[config.mk]
export PLATFORM = asap7
export DESIGN_NAME = cla_sum_pipe
export DESIGN_NICKNAME = d
export VERILOG_FILES = /design/src/rtl/cla_sum_pipe.sv
export SDC_FILE = /design/constraint.sdc
export NUM_CORES = 1
export LEC_CHECK = 0
export BUFFER_PORTS_ARGS = -buffer_cell BUFx2_ASAP7_75t_R
export CORE_UTILIZATION = 30
export CORNER = BC
export CTS_CLUSTER_SIZE = 20
export DETAILED_ROUTE_END_ITERATION = 10
export PLACE_DENSITY = 0.48
export SLEW_MARGIN = 20
export SYNTH_ARGS = -nofsm -noshare
export SYNTH_HDL_FRONTEND = slang
export SYNTH_SLANG_ARGS = --single-unit
[constraint.sdc]
# times in ps, capacitances in fF
create_clock -name clk -period 270 [get_ports clk]
set_clock_uncertainty 10 [all_clocks]
set_input_delay 40.5 -clock clk [delete_from_list [all_inputs] [get_ports clk]]
set_output_delay 40.5 -clock clk [all_outputs]
set_load 2 [all_outputs]
[src/rtl/cla_sum_pipe.sv]
// Two-stage pipelined carry-lookahead adder with valid/ready handshakes on both sides.
// Stage 1 registers generate/propagate; stage 2 resolves carries with two-level lookahead.
module cla_sum_pipe #(
   parameter int unsigned WIDTH = 4,
   parameter int unsigned CNT_W = 8
) (
   input  logic             clk,
   input  logic             reset,
   input  logic [WIDTH-1:0] a_in,
   input  logic [WIDTH-1:0] b_in,
   input  logic             cin_in,
   input  logic             in_valid,
   output logic             in_ready,
   output logic [WIDTH-1:0] sum_out,
   output logic             cout_out,
   output logic             ovf_out,
   output logic             out_valid,
   input  logic             out_ready,
   output logic [CNT_W-1:0] result_count
);

   localparam int unsigned NG = WIDTH / 4;

   logic             s1_valid_q, s1_valid_d;
   logic [WIDTH-1:0] p_q, p_d;
   logic [WIDTH-1:0] g_q, g_d;
   logic             a_msb_q, a_msb_d;
   logic             b_msb_q, b_msb_d;
   logic             cin_q, cin_d;

   logic             out_valid_q, out_valid_d;
   logic [WIDTH-1:0] sum_q, sum_d;
   logic             cout_q, cout_d;
   logic             ovf_q, ovf_d;
   logic [CNT_W-1:0] count_q, count_d;

   logic             s2_free, accept, move, deliver;
   logic [NG-1:0]    gg, gp;
   logic [NG:0]      cg;
   logic [WIDTH:0]   c;
   logic [WIDTH-1:0] sum_n;
   logic             c_top, ovf_n;

   always_comb begin
      s2_free  = !out_valid_q || out_ready;
      in_ready = !s1_valid_q || s2_free;
      accept   = in_valid && in_ready;
      move     = s1_valid_q && s2_free;
      deliver  = out_valid_q && out_ready;
   end

   always_comb begin
      s1_valid_d = s1_valid_q;
      p_d        = p_q;
      g_d        = g_q;
      a_msb_d    = a_msb_q;
      b_msb_d    = b_msb_q;
      cin_d      = cin_q;
      if (accept) begin
         s1_valid_d = 1'b1;
         p_d        = a_in ^ b_in;
         g_d        = a_in & b_in;
         a_msb_d    = a_in[WIDTH-1];
         b_msb_d    = b_in[WIDTH-1];
         cin_d      = cin_in;
      end else if (move) begin
         s1_valid_d = 1'b0;
      end
   end

   // Group carries are sum-of-products over all lower groups, so no carry ripples between groups.
   always_comb begin : lookahead
      logic [3:0] p4, g4;
      logic       term, acc;
      gg   = '0;
      gp   = '0;
      cg   = '0;
      c    = '0;
      p4   = '0;
      g4   = '0;
      term = 1'b0;
      acc  = 1'b0;
      for (int unsigned k = 0; k < NG; k++) begin
         p4    = p_q[4*k +: 4];
         g4    = g_q[4*k +: 4];
         gg[k] = g4[3] | (p4[3] & g4[2]) | (p4[3] & p4[2] & g4[1])
               | (p4[3] & p4[2] & p4[1] & g4[0]);
         gp[k] = &p4;
      end
      for (int unsigned k = 0; k <= NG; k++) begin
         acc = cin_q;
         for (int unsigned j = 0; j < k; j++) acc = acc & gp[j];
         for (int unsigned j = 0; j < k; j++) begin
            term = gg[j];
            for (int unsigned m = j + 1; m < k; m++) term = term & gp[m];
            acc = acc | term;
         end
         cg[k] = acc;
      end
      for (int unsigned k = 0; k < NG; k++) begin
         p4         = p_q[4*k +: 4];
         g4         = g_q[4*k +: 4];
         c[4*k]     = cg[k];
         c[4*k + 1] = g4[0] | (p4[0] & cg[k]);
         c[4*k + 2] = g4[1] | (p4[1] & g4[0]) | (p4[1] & p4[0] & cg[k]);
         c[4*k + 3] = g4[2] | (p4[2] & g4[1]) | (p4[2] & p4[1] & g4[0])
                    | (p4[2] & p4[1] & p4[0] & cg[k]);
      end
      c[WIDTH] = cg[NG];
   end

   // c_top equals c[WIDTH], rebuilt locally from the registered operand MSBs.
   always_comb begin
      sum_n = p_q ^ c[WIDTH-1:0];
      c_top = (a_msb_q & b_msb_q) | ((a_msb_q ^ b_msb_q) & c[WIDTH-1]);
      ovf_n = c_top ^ c[WIDTH-1];
   end

   always_comb begin
      out_valid_d = out_valid_q;
      sum_d       = sum_q;
      cout_d      = cout_q;
      ovf_d       = ovf_q;
      if (move) begin
         out_valid_d = 1'b1;
         sum_d       = sum_n;
         cout_d      = c[WIDTH];
         ovf_d       = ovf_n;
      end else if (deliver) begin
         out_valid_d = 1'b0;
      end
      count_d = deliver ? count_q + 1'b1 : count_q;
   end

   always_ff @(posedge clk or negedge reset) begin
      if (!reset) begin
         s1_valid_q  <= 1'b0;
         p_q         <= '0;
         g_q         <= '0;
         a_msb_q     <= 1'b0;
         b_msb_q     <= 1'b0;
         cin_q       <= 1'b0;
         out_valid_q <= 1'b0;
         sum_q       <= '0;
         cout_q      <= 1'b0;
         ovf_q       <= 1'b0;
         count_q     <= '0;
      end else begin
         s1_valid_q  <= s1_valid_d;
         p_q         <= p_d;
         g_q         <= g_d;
         a_msb_q     <= a_msb_d;
         b_msb_q     <= b_msb_d;
         cin_q       <= cin_d;
         out_valid_q <= out_valid_d;
         sum_q       <= sum_d;
         cout_q      <= cout_d;
         ovf_q       <= ovf_d;
         count_q     <= count_d;
      end
   end

   assign out_valid    = out_valid_q;
   assign sum_out      = sum_q;
   assign cout_out     = cout_q;
   assign ovf_out      = ovf_q;
   assign result_count = count_q;

endmodule

# --- Word level (Yosys, flattened, before mapping) ---
# Cells that the tools add are included.
word_totals:
  register_bits: 27
  mem_count: 0
  elab_cells: 59
  out_inout_bits: 16
  in_bits: 13
  romBits: 0
  latch_bits: 0
  ram_bits: 0
classes:
  n_bitwise: 33
  n_mux: 4
  n_addsub: 1
  n_reduce_logical: 10
  order_cmp: 0
  shifts: 0
  n_div: 0
  n_eq_ne: 0
  n_mul: 0
op_table:
  columns: ["operator", "count"]
  rows:
  - ["AND 1 bit", 17]
  - ["bitwise OR 1 bit", 11]
  - ["adder 8 x 1 -> 8 bit (second input constant)", 1]
  - ["bitwise XOR 4 bit", 2]
  - ["AND 4 bit", 1]
  - ["two-way mux 1 bit", 4]
  - ["AND reduction 4 bit", 1]
  - ["nonzero test 2 bit", 2]
  - ["logical AND 1 bit", 3]
  - ["zero test 1 bit", 2]
  - ["logical OR 1 bit", 2]
  - ["bitwise XOR 1 bit", 2]

# --- Depth between registers and ports, before layout ---
# Gate-level depths: netlist (run 1).
depth:
  depth_word: 7
  mapped_depth: 6
  mapped_depth_nobuf: 4

# --- Least setup slack after synthesis (run 1) ---
# No wires, ideal clock.
synth_timing:
  kind: "flip-flop to flip-flop"
  startpoint: "register out_valid_q, in the netlist out_valid"
  endpoint: "register cin_q"
  synth_period_minus_slack_ps: 170.8
  setup_time_ps: 14.6
  path_stages_with_launch: 7
  arrival_ps: 146.2
  required_time_ps: 245.4
  slack_ps: 99.2
  n_path_buf: 2
  cell_sequence: "DFFASRHQNx1 > OR3x1 > BUFx3 > AND2x4 > BUFx6f > NOR2x1 > AO21x2"
synth_via:
  elab_chain_len: 4
synth_rtl:
  columns: ["element", "line", "source"]
  rows:
  - ["from (decl)", "31", "logic out_valid_q, out_valid_d;"]
  - ["from (signal assigned)", "155", "out_valid_q <= out_valid_d;"]
  - ["zero test 1 bit", "45", "s2_free = !out_valid_q || out_ready;"]
  - ["logical OR 1 bit", "45", null]
  - ["logical OR 1 bit", "46", "in_ready = !s1_valid_q || s2_free;"]
  - ["named net in_ready", "13", "output logic in_ready,"]
  - ["logical AND 1 bit", "47", "accept = in_valid && in_ready;"]
  - ["to (signal assigned)", "154", "cin_q <= cin_d;"]
  - ["to (decl)", "29", "logic cin_q, cin_d;"]
# The timed path passes the listed nets, and every way through them passes these cells.
# A chain may end at the register's enable or synchronous reset.

# --- Worst setup path after layout (run 1) ---
layout_timing:
  startpoint: "register out_valid_q, in the netlist out_valid"
  endpoint: "output port in_ready"
layout_via:
  elab_chain_len: 3
layout_rtl:
  columns: ["element", "line"]
  rows:
  - ["zero test 1 bit", "45"]
  - ["logical OR 1 bit", "45"]
  - ["logical OR 1 bit", "46"]
  - ["to (decl)", "13"]
# No other way between the ends.

==> metrics.txt, run 1 <==
TritonCTS Sinks=27; sequence of cells on the critical path=OR3x1 > BUFx2; Initial DRC Count=29; die width=10.1 microns; post-route ant nets=0; CTS tree=done; routed len/inst=1.34 microns; fmax=4700 MHz; outcome=finished with violations; post-synthesis async set-or-reset flop share=1.00; Yosys reg bits=27; Slew headroom=0.718; clock latency on the worst-skew pair=39 ps; maximum fanout along the worst path=6; reg2reg setup slack=88 ps; share of the synthesized area in the top cell type=0.521; fin crit share=0.788; Post CTS Setup Buffer Count=0; port bufs=28; Routability Congestion=0.505; first-pass GRT wire length=543 microns; Primary FF master, synth=DFFASRHQNx1; Post-Layout Cell Count=241; CTS Hold Buffers Added=1; Yosys warnings=1; largest area contributor in the netlist=DFFASRHQNx1; Critical Path AT=162 ps; root buf cell=BUFx2; layout filler cell count=327; power density cells=21300 nW/um^2; sequential area share after synthesis=0.521; Chip Height=10.1 microns; leakage power=0.0115 uW; I/O pins=29; antenna cells=0; vias in the first global route=1188; grt total ovfl=0; max-capacitance violation count=0; Reg clk slew, reported paths=35 ps; RSZ-0062 raised after global routing=false; total CTS buffers=3; die area=102 sq um; Cells after DPL=236; DRC Markers=0; CTS H-Tree Depth=1; total track usage=0.0424; Post-Syn Instances=127; Max Transition Viols Final=0; final hold slack=-0.108 ps; final hold violations=1; nets=197; First-pass DRT Iterations=3; Crit Path Category=reg -> out; commonest non-fill, non-tap cell in the layout=BUFx2; Rows=29; Routed WL=324 microns; HPWL after DPL=246 microns; Hold Crit Class=in -> async; DR vias/cell=5.10; Period minus WS final=213 ps; Critical Path RT=220 ps; Max VDD drop=4.13 mV; ranking of synthesized cells by area=DFFASRHQNx1 52%, OA21x2 5.7%, NOR2x1 4.5%; critical path launch point type=register; Layout Area Growth over Synthesis=25.9%; Final setup viols=0; count of cell types in the netlist=27; Crit-path slowest cell=DFFASRHQNx1; Setup Total Neg Slack=0 ps; mapped cell area=19.7 sq um; Starting Density=0.312; core area=63.0 sq um; post-CTS sizing=0; area of the multi-input gates=8.21 sq um; Syn Area/Cell=0.155 sq um; crit path capture type=output port; register area=10.2 sq um; Slew @ Worst Pin=90.4 ps; largest net degree at the start of global routing=28; failing checks=negative hold slack; ratio of cells with drive above 1 in the final layout=0.383; leading cell types in the layout, fill and taps excluded=32 x BUFx2, 27 x DFFASRHQNx1, 27 x TIEHIx1; maximum clock insertion buffer count=2; slowest stage delay, CP=60 ps; total number of vias=1229
-- cells by family after synthesis --
| kind of cell | share of synthesized area |
|---|---|
| simple gates | 0.165 |
| compound gates | 0.177 |
| flops | 0.521 |
| buf+inv | 0.0593 |
| xor+xnor | 0.0757 |
| other cells | 0.00223 |
-- power breakdown --
| part | internal (uW) | leakage, uW | switching, uW |
|---|---|---|---|
| clock | 40.6 | 0.000359 | 46.6 |
| sequential | 196 | 0.00322 | 39.6 |
| combinational | 112 | 0.00794 | 93.9 |
-- path summary, 6_finish.rpt --
check / cells past startpoint / endpoint / from
min: 1 / result_count[1] / reset
max in group asynchronous: 1 / sum_out[1] / reset
min in group clk: 2 / cin_q / cin_in
max: 2 / in_ready / out_valid
max reg2reg: 4 / lookahead.p4[0] / out_valid
min reg2reg: 1 / out_valid / s1_valid_q
-- worst max-delay path: cells and delay by family (launching register included) --
kind	cells	cell delay, ps
flops	1	60
simple gates	1	40
buf+inv	1	23
-- metrics by stage --
stage / hold slack, ps / setup slack [ps] / cell area, sq um / util / power, uW
2_1_floorplan: 13.6 / 99.2 / 20.8 / - / 391
3_3_place_gp: 28.5 / 97.8 / 24.2 / 0.384 / 447
3_5_place_dp: 28.8 / 96.0 / 24.2 / 0.384 / 448
4_1_cts: 1.06 / 55.5 / 24.7 / 0.393 / 534
5_1_grt: 1.64 / 50.5 / 24.7 / 0.393 / 549
6_report: -0.108 / 57.1 / 24.7 / 0.393 / 528
-- registers in the layout (all words and copies together), names as in the netlist --
signal,count
result_count,8
g_q,4
lookahead.p4,4
sum_out,4
a_msb_q,1
b_msb_q,1
cin_q,1
cout_out,1
out_valid,1
ovf_out,1
s1_valid_q,1
-- metal layers --
layer,global-route usage,up-vias,routed length (microns)
M1,-,485,-
M2,0.0958,679,133
M3,0.0772,47,148
M4,0.0158,18,22
M5,0.0207,0,19
M6,0,0,0
M7,0,-,0
-- cell usage after synthesis, types with 2 or more instances --
library cell / number
AND2x2: 7
AND3x1: 2
AO21x1: 6
AO21x2: 5
AOI21x1: 5
DFFASRHQNx1: 27
INVx1: 17
INVx2: 2
NAND2x1: 7
NOR2x1: 10
OA21x2: 11
OAI21x1: 4
OR3x1: 2
OR3x2: 2
OR4x1: 2
XNOR2x1: 3
XNOR2x2: 2
XOR2x2: 4
-- layout make-up --
class | instances | share of cell area
multi-input combinational | 77 | 0.332
inverter | 19 | 0.0348
clock buffer | 4 | 0.0183
timing repair buffer | 29 | 0.0854
sequential | 27 | 0.414
tie | 27 | 0.0477
tap | 58 | 0.0684
Power figures use the tool's default switching activity.
==> run 2, diff against run 1 <==
- clock period: 270 -> 210 ps (I/O delays scaled with it)
==> metrics.txt, run 2 (synthesis results as in run 1) <==
outcome=completed; DR vias/cell=4.93 (-3.3%); final hold slack=3.23 ps (+3.34 ps); max-capacitance violation count=0 (unchanged); Setup Total Neg Slack=0 ps (unchanged); post-route cell area=24.9 sq um (+0.53%); Placed Area=24.2 sq um (unchanged); leading cell types in the layout, fill and taps excluded=37 x BUFx2, 27 x DFFASRHQNx1, 27 x TIEHIx1; routed len/inst=1.30 microns (-3.2%); Initial DRC Count=17 (-41%); max reg flops=8 (unchanged); commonest non-fill, non-tap cell in the layout=BUFx2; critical path launch point type=register; Crit Path Category=reg -> out; final hold violations=0 (-1); crit path capture type=output port; TritonCTS Sinks=27 (unchanged); Post CTS Setup Buffer Count=0 (unchanged); root buf cell=BUFx2; maximum clock insertion buffer count=2 (unchanged); First-pass DRT Iterations=3 (unchanged); total number of vias=1208 (-1.7%); total track usage=0.0419 (-0.000504); nets=201 (+2.0%); final worst slack=9.45 ps (-47.7 ps); Critical Path AT=159 ps (-3 ps); largest net degree at the start of global routing=28 (unchanged); Layout Area Growth over Synthesis=26.6%; sequence of cells on the critical path=OR3x1 > BUFx2; Routability Congestion=0.510 (+1.1%); CTS H-Tree Depth=1 (unchanged); grt total ovfl=0 (unchanged); HPWL after DPL=256 microns (+4.0%); Slew @ Worst Pin=88.9 ps (-1.50 ps); fmax=4990 MHz; Starting Density=0.312 (unchanged); Max Transition Viols Final=0 (unchanged); area of the multi-input gates=8.21 sq um (unchanged); vias in the first global route=1284 (+8.1%); Critical Path RT=169 ps (-51 ps); total CTS buffers=3 (unchanged); RSZ-0062 raised after global routing=false; leakage power=0.0115 uW (about the same); Max VDD drop=3.69 mV (-11%); register area=10.2 sq um (unchanged); Chip Height=10.1 microns (unchanged); layout filler cell count=350 (+7.0%); port bufs=28 (unchanged); antenna cells=0 (unchanged); first-pass GRT wire length=542 microns (-0.18%); Cells after DPL=236 (unchanged); Post-Place Worst Slack=36.4 ps (-59.7 ps); Routed WL=319 microns (-1.5%); maximum fanout along the worst path=6 (unchanged); Reg clk slew, reported paths=32 ps (-3 ps); Post-Layout Cell Count=245 (+1.7%); core area=63.0 sq um (unchanged); ratio of cells with drive above 1 in the final layout=0.396 (+0.0132); CTS tree=done; I/O pins=29 (unchanged); clock latency on the worst-skew pair=37 ps (-2 ps); Crit-path slowest cell=DFFASRHQNx1; die width=10.1 microns (unchanged); slowest stage delay, CP=59 ps (about the same); Hold Crit Class=in -> async; DRC Markers=0 (unchanged); Rows=29 (unchanged); Slew headroom=0.722 (+0.00468); Period minus WS final=201 ps; post-route ant nets=0 (unchanged); die area=102 sq um (unchanged); Final setup viols=0 (unchanged); fin crit share=0.955; power density cells=26100 nW/um^2 (+22%)
run 2: changes by cell type in the layout (fill, tap and decap cells not counted), sizes merged:
cell  previous run  this run
BUF             33        37
run 2: area by class of cell:
class / count / share of cell area
Sequential cell: 27 / 0.411
Tie cell: 27 / 0.0475
Inverter: 19 / 0.0346
Timing Repair Buffer: 33 / 0.0967
Clock buffer: 4 / 0.0117
Multi-Input combinational cell: 77 / 0.330
Tap cell: 58 / 0.0680
run 2: path summary, 6_finish.rpt:
path / startpoint / to / slack (ps) / depth (start not counted)
hold reg to reg: ovf_out / ovf_out / 28 / 1
min in group clk: b_in[0] / lookahead.p4[0] / 6 / 4
max in group asynchronous: reset / g_q[0] / 165 / 2
hold / removal: reset / ovf_out / 3 / 2
setup reg to reg: out_valid / lookahead.p4[2] / 32 / 4
setup / recovery: out_valid / in_ready / 9 / 2
run 2: routing by layer:
| metal | vias up | track usage | wire length [microns] |
|---|---|---|---|
| M6 | 0 | 0 | 0 |
| M5 | 0 | 0.0190 | 15 |
| M7 | - | 0 | 0 |
| M1 | 493 | - | - |
| M2 | 659 | 0.0857 | 121 |
| M4 | 16 | 0.0158 | 22 |
| M3 | 40 | 0.0847 | 160 |
run 2: through the flow:
step / util / total power [uW]
floorplan: - / 502
global placement: 0.384 / 573
detailed placement: 0.384 / 577
CTS: 0.394 / 659
global route: 0.395 / 676
finish: 0.395 / 650
run 2: power by group:
part | leakage (uW) | switching [uW] | internal, uW | total (uW)
logic | 0.00812 | 122 | 145 | 267
clock network | 0.000174 | 55.8 | 25.7 | 81.5
registers | 0.00322 | 50.7 | 251 | 302
run 2: critical path: cells and delay by family (launching register included):
kind                   cells  cell delay (ps)
DFF                        1               59
and+or+nand+nor            1               40
buffers and inverters      1               23
run 2: what timing repair did:
item,in CTS,in global routing
gates resized for setup,0,0
hold buffers,4,1
endpoints found under the hold margin,30,1
